`src/rtl/decoder_fixed_point_mac_seq.sv`:
```
// Time-multiplexed fixed-point decoder layer:
//   out[j] = sat(round(sum_i w[i][j]*z[i]) + b[j]) on a single shared MAC.
// Handshake: a transfer on either side happens on a rising edge where
// valid && ready are both high; valid holds its data until that edge.
// Optional build macro DECODER_RELU_EN clamps negative results to zero.
module decoder_fixed_point_mac_seq #(
  parameter int N_input   = 2,
  parameter int M_output  = 9,
  parameter int BITSIZE   = 16,
  parameter int FRAC_BITS = 11
) (
  input  logic                           clk,
  input  logic                           reset,
  input  logic                           in_valid,
  output logic                           in_ready,
  input  logic [N_input*BITSIZE-1:0]     z,
  input  logic [N_input*M_output*BITSIZE-1:0] w,
  input  logic [M_output*BITSIZE-1:0]    b,
  output logic [M_output*BITSIZE-1:0]    out,
  output logic                           out_valid,
  input  logic                           out_ready,
  output logic                           busy
);

  localparam int IW    = (N_input > 1) ? $clog2(N_input) : 1;
  localparam int JW    = (M_output > 1) ? $clog2(M_output) : 1;
  localparam int ACC_W = 2*BITSIZE + $clog2(N_input) + 1;
  localparam int S_W   = ACC_W + 1;
  localparam logic [IW-1:0]  I_LAST = IW'(N_input - 1);
  localparam logic [JW-1:0]  J_LAST = JW'(M_output - 1);
  localparam logic [S_W-1:0] HALF   =
    {{(S_W-FRAC_BITS){1'b0}}, 1'b1, {(FRAC_BITS-1){1'b0}}};

  typedef enum logic [1:0] {IDLE, MAC, FIN, DONE} state_t;

  state_t                     state;
  logic [IW-1:0]              i_q;
  logic [JW-1:0]              j_q;
  logic signed [ACC_W-1:0]    acc;
  logic signed [BITSIZE-1:0]  z_q   [N_input];
  logic signed [BITSIZE-1:0]  w_q   [N_input][M_output];
  logic signed [BITSIZE-1:0]  b_q   [M_output];
  logic signed [BITSIZE-1:0]  res_q [M_output];

  logic                       accept;
  logic signed [2*BITSIZE-1:0] prod;
  logic [ACC_W-1:0]           prod_ext;
  logic [S_W-1:0]             b_ext;
  logic [S_W-1:0]             s_full;
  logic signed [S_W-1:0]      r_full;
  logic [S_W-BITSIZE:0]       r_hi;
  logic signed [BITSIZE-1:0]  sat_val;
  logic signed [BITSIZE-1:0]  fin_val;

  assign in_ready = (state == IDLE) && !out_valid;
  assign busy     = (state == MAC) || (state == FIN);
  assign accept   = in_valid && in_ready && !reset;

  // Shared multiplier: full-width signed product, sign-extended to the accumulator.
  assign prod     = z_q[i_q] * w_q[i_q][j_q];
  assign prod_ext = {{(ACC_W-2*BITSIZE){prod[2*BITSIZE-1]}}, prod};

  // Bias alignment, round-half-up, shift back to the output format, saturate.
  always_comb begin
    b_ext  = {{(S_W-BITSIZE-FRAC_BITS){b_q[j_q][BITSIZE-1]}}, b_q[j_q],
              {FRAC_BITS{1'b0}}};
    s_full = {acc[ACC_W-1], acc} + b_ext + HALF;
    r_full = $signed(s_full) >>> FRAC_BITS;
    r_hi   = r_full[S_W-1:BITSIZE-1];
    if ((&r_hi) || !(|r_hi)) begin
      sat_val = r_full[BITSIZE-1:0];
    end else if (r_full[S_W-1]) begin
      sat_val = {1'b1, {(BITSIZE-1){1'b0}}};
    end else begin
      sat_val = {1'b0, {(BITSIZE-1){1'b1}}};
    end
`ifdef DECODER_RELU_EN
    fin_val = sat_val[BITSIZE-1] ? '0 : sat_val;
`else
    fin_val = sat_val;
`endif
  end

  // Operand capture on accept so the caller may change inputs right after.
  always_ff @(posedge clk) begin
    if (accept) begin
      for (int i = 0; i < N_input; i++) begin
        z_q[i] <= z[i*BITSIZE +: BITSIZE];
        for (int j = 0; j < M_output; j++) begin
          w_q[i][j] <= w[(j*N_input+i)*BITSIZE +: BITSIZE];
        end
      end
      for (int j = 0; j < M_output; j++) begin
        b_q[j] <= b[j*BITSIZE +: BITSIZE];
      end
    end
  end

  // Control FSM: MAC one term per cycle, FIN finishes one output, DONE publishes.
  always_ff @(posedge clk) begin
    if (reset) begin
      state     <= IDLE;
      i_q       <= '0;
      j_q       <= '0;
      acc       <= '0;
      out       <= '0;
      out_valid <= 1'b0;
    end else begin
      if (out_valid && out_ready) begin
        out_valid <= 1'b0;
      end
      case (state)
        IDLE: begin
          if (accept) begin
            state <= MAC;
            i_q   <= '0;
            j_q   <= '0;
            acc   <= '0;
          end
        end
        MAC: begin
          acc <= acc + prod_ext;
          if (i_q == I_LAST) begin
            state <= FIN;
          end else begin
            i_q <= i_q + 1'b1;
          end
        end
        FIN: begin
          res_q[j_q] <= fin_val;
          acc        <= '0;
          i_q        <= '0;
          if (j_q == J_LAST) begin
            state <= DONE;
          end else begin
            j_q   <= j_q + 1'b1;
            state <= MAC;
          end
        end
        DONE: begin
          for (int j = 0; j < M_output; j++) begin
            out[j*BITSIZE +: BITSIZE] <= res_q[j];
          end
          out_valid <= 1'b1;
          state     <= IDLE;
        end
        default: state <= IDLE;
      endcase
    end
  end

endmodule

```
`config.mk`:
```
export PLATFORM = ihp-sg13g2
export DESIGN_NAME = decoder_fixed_point_mac_seq
export DESIGN_NICKNAME = d
export VERILOG_FILES = /design/src/rtl/decoder_fixed_point_mac_seq.sv
export SDC_FILE = /design/constraint.sdc
export NUM_CORES = 2
export LEC_CHECK = 0
export BUFFER_PORTS_ARGS = -buffer_cell sg13g2_buf_2
export CAP_MARGIN = 0
export CORE_MARGIN = 18
export CORE_UTILIZATION = 55
export CTS_BUF_LIST = sg13g2_buf_8
export CTS_CLUSTER_DIAMETER = 40
export CTS_CLUSTER_SIZE = 8
export DETAILED_ROUTE_END_ITERATION = 10
export PLACE_DENSITY = 0.8
export SYNTH_ARGS = -nofsm -noshare
export SYNTH_HDL_FRONTEND = slang
export SYNTH_SLANG_ARGS = --single-unit
export TNS_END_PERCENT = 30
```
`constraint.sdc`:
```
create_clock -name clk -period 6.15 [get_ports clk]
set_input_delay 0.3075 -clock clk [delete_from_list [all_inputs] [get_ports clk]]
set_output_delay 0.3075 -clock clk [all_outputs]
set_load 0.05 [all_outputs]
```
==> out/qor_table.md <==
| Metric | Reported |
|---|---|
| Status | finished, violations left |
| Failing checks | fanout limit, setup timing |
| Synthesized area per cell | 15.8 um2 |
| Cell seen most often among critical-path stages | buf_1 |
| CP required | 6.48 ns |
| Rel. slew slack | 0.818 |
| Setup-failing EPs final | 13 |
| Overflow left after global routing | 0 |
| Final worst path period need | 7.64 ns |
| GPL Wtd Cong | 0.583 |
| Max-cap viol count | 0 |
| Clk sinks | 799 |
| DR pass1 iterations | 8 |
| Area growth from synthesis to layout | 33.9% |
| Post-route clock period utilization | 1.24 |
| Critical path's slowest cell | a221oi_1 |
| Final nets | 9,722 |
| Type of the worst setup path | reg2reg |
| Number of antenna violations at the first check in global routing | 1 |
| Vias in the first global route | 54,600 |
| Hold Violations, Final | 0 |
| Tot GR Track Use | 0.169 |
| Worst R2R Start | j_q[1] |
| Avg WL per Cell | 35.2 um |
| Post-route core utilization | 0.742 |
| Antenna Cells | 0 |
| Post-Route WL | 330,000 um |
| Number of max-fanout violations in the final report | 1 |
| Full die area | 0.210 mm2 |
| Worst Hold Path Cells | 2 |
| Post-detailed-route DRC marker count | 0 |
| Routed Antenna Nets | 0 |
| Mapped Cells | 6,210 |
| Filler cell count | 6,952 |
| Via density per instance | 6.67 |
| Slew at the pin with the worst max-slew slack | 0.456 ns |
| Post-DP HPWL | 195,000 um |
| CTS Root Buffer Type | buf_8 |
| CP startpoint kind | flop |
| Path category of the worst min-delay check | in2reg |
| Cell Area, Synth | 0.0981 mm2 |
| Crit Path Max Fanout | 6 |
| Synthesis warning total | 8 |
| Worst path max stage delay | 0.26 ns |
| Area inside the core boundary | 0.177 mm2 |
| TritonCTS clock tree | built |
| Unrepaired setup endpoints after global routing | yes |
| R2R depth | 77 |
| Number of port buffers | 614 |
| Pins Over Slew Limit | 0 |
| Fraction of layout instances using a drive strength above 1 | 0.143 |
| Element type at the critical path end | flop |
| Arrival @ worst endpoint | 7.97 ns |
| Hold slack | 0.119 ns |
| Number of synthesized register bits | 799 |
| Beginning of the worst hold path | w[32] |
| Number of core rows | 111 |
| Insertion delay to the later sink of the worst-skew pair | 0.48 ns |
| Area of the multi-input gates | 0.0524 mm2 |
| Share of the yosys chip area belonging to registers | 0.399 |
| Maximum clock frequency | 131 MHz |
| Unique masters post-synth | 41 |
| CTS H-tree lvls | 5 |
| Global-route wire length before repair | 415,000 um |
| Io pins | 615 |
| Number of standard cells in the final layout excluding fillers | 9,361 |
| Critical path startpoint | j_q[1] |
| Number of tap instances | 0 |
| Deepest clock path buffer count | 4 |
| CTS clk-pin slew, worst paths | 0.03 ns |
| Horizontal die dimension | 458 um |
| Starting DRC count in detailed routing | 7,609 |
| Number of vias after detailed routing | 62,400 |
| Starting density of the core | 0.554 |
| Die Ht | 458 um |
| Placed Instances | 8,304 |
| Fin worst setup slack | -1.49 ns |
| Final setup skew | 0.0333 ns |
| Num CTS Buffers | 194 |
| FF/Latch Area | 0.0391 mm2 |
| Maximum number of pins on one net before global-route repair | 17 |
-- worst paths after layout --
check                               endpoint  slack [ns]
worst max-delay path                 acc[10]       -1.49
worst min-delay path             w_q[0][112]        0.12
worst max register to register       acc[10]       -1.49
worst min register to register  res_q[1][10]        0.28
-- metal layers --
| metal | wire length (um) | track usage | part of all wire |
|---|---|---|---|
| Metal2 | 147000 | 0.427 | 0.45 |
| Metal3 | 115000 | 0.230 | 0.35 |
| Metal4 | 64200 | 0.0431 | 0.19 |
| Metal5 | 3790 | 0.00118 | 0.012 |
-- synthesized netlist by cell type --
cell | count | area, um2
a22oi_1 | 87 | 944
and3_2 | 1 | 12.7
and2_1 | 102 | 925
a21oi_2 | 17 | 247
nor4_1 | 48 | 523
buf_4 | 47 | 682
a21o_1 | 137 | 1740
or2_1 | 59 | 535
nand4_1 | 31 | 337
and4_1 | 13 | 189
dfrbpq_1 | 799 | 39100
and3_1 | 59 | 749
buf_8 | 35 | 826
nand3_1 | 169 | 1530
a21oi_1 | 418 | 3790
or4_1 | 28 | 406
o21ai_1 | 551 | 5000
nor4_2 | 2 | 43.5
nand2_1 | 842 | 6110
nor2b_2 | 3 | 38.1
inv_2 | 2 | 14.5
nor3_1 | 118 | 1070
or3_1 | 42 | 533
xor2_1 | 121 | 1760
nor2_2 | 7 | 76.2
buf_16 | 11 | 499
a221oi_1 | 84 | 1220
tiehi | 1 | 7.26
nand2b_1 | 115 | 1040
xnor2_1 | 397 | 5760
buf_1 | 458 | 3320
nor3_2 | 4 | 65.3
buf_2 | 128 | 1160
a21o_2 | 2 | 29.0
nand3b_1 | 24 | 305
mux2_1 | 591 | 10700
nand2_2 | 3 | 32.7
inv_1 | 107 | 582
nor2_1 | 432 | 3140
nor2b_1 | 48 | 435
mux4_1 | 67 | 2550
-- final cells by class --
type                       count  share of cell area
sequential                   799               0.298
timing repair buffer        2729               0.207
multi-input combinational   4622               0.399
tie                          799              0.0441
clock inverter                67             0.00453
clock buffer                 236              0.0424
inverter                     109             0.00459
-- state kept, by name, summed over array words and instances, names as in the netlist, named ones only --
register	cells
z_q	32
out	144
i_q	1
acc	34
w_q	288
j_q	4
out_valid	1
res_q	144
state	2
b_q	144
-- cell usage in the layout (no fill, tap or decap), types with 84 or more instances in the layout --
cell type / count
buf_1: 1368
nand2_1: 830
tiehi: 799
dfrbpq_1: 795
buf_2: 785
mux2_1: 587
o21ai_1: 551
dlygate4sd3_1: 464
nor2_1: 415
xnor2_1: 397
a21oi_1: 391
buf_8: 304
nand3_1: 169
a21o_1: 135
inv_1: 122
xor2_1: 121
nand2b_1: 109
nor3_1: 103
and2_1: 100
a22oi_1: 87
a221oi_1: 84
-- per-stage QoR --
step	setup TNS, ns	worst slack, ns	instance area, um2
finish	-13.65	-1.49	131000
global route	-20.20	-1.85	131000
global placement	-1.02	-0.277	114000
floorplan	0	0.151	104000
detailed placement	-16.21	-0.484	114000
CTS	-1.32	-0.236	127000
-- what timing repair did --
item / CTS / global route
gates resized for setup: 60 / 187
hold buffers: 328 / 136
setup buffers: 178 / 137
endpoints found under the hold margin: 331 / 136
endpoints found under the setup margin: 128 / 156
pin swaps: 110 / 160
-- worst max-delay path: cells and delay by family, from the launching register on --
kind | cells | cell delay, ns
buffers and inverters | 55 | 4.38
and+or+nand+nor | 10 | 1.42
AOI/OAI and AO/OA | 9 | 1.01
xor gates and xnor gates | 2 | 0.27
DFF | 1 | 0.21
muxes | 1 | 0.18
-- kinds of logic after synthesis --
logic type	synth area share
other cells	0.0000740
mux	0.135
compound gates	0.132
simple gates	0.185
flops	0.399
buf+inv	0.0723
xor+xnor	0.0766
Power is not shown: default switching activity piles up to over one toggle a cycle in this logic, so the estimate is an artifact.
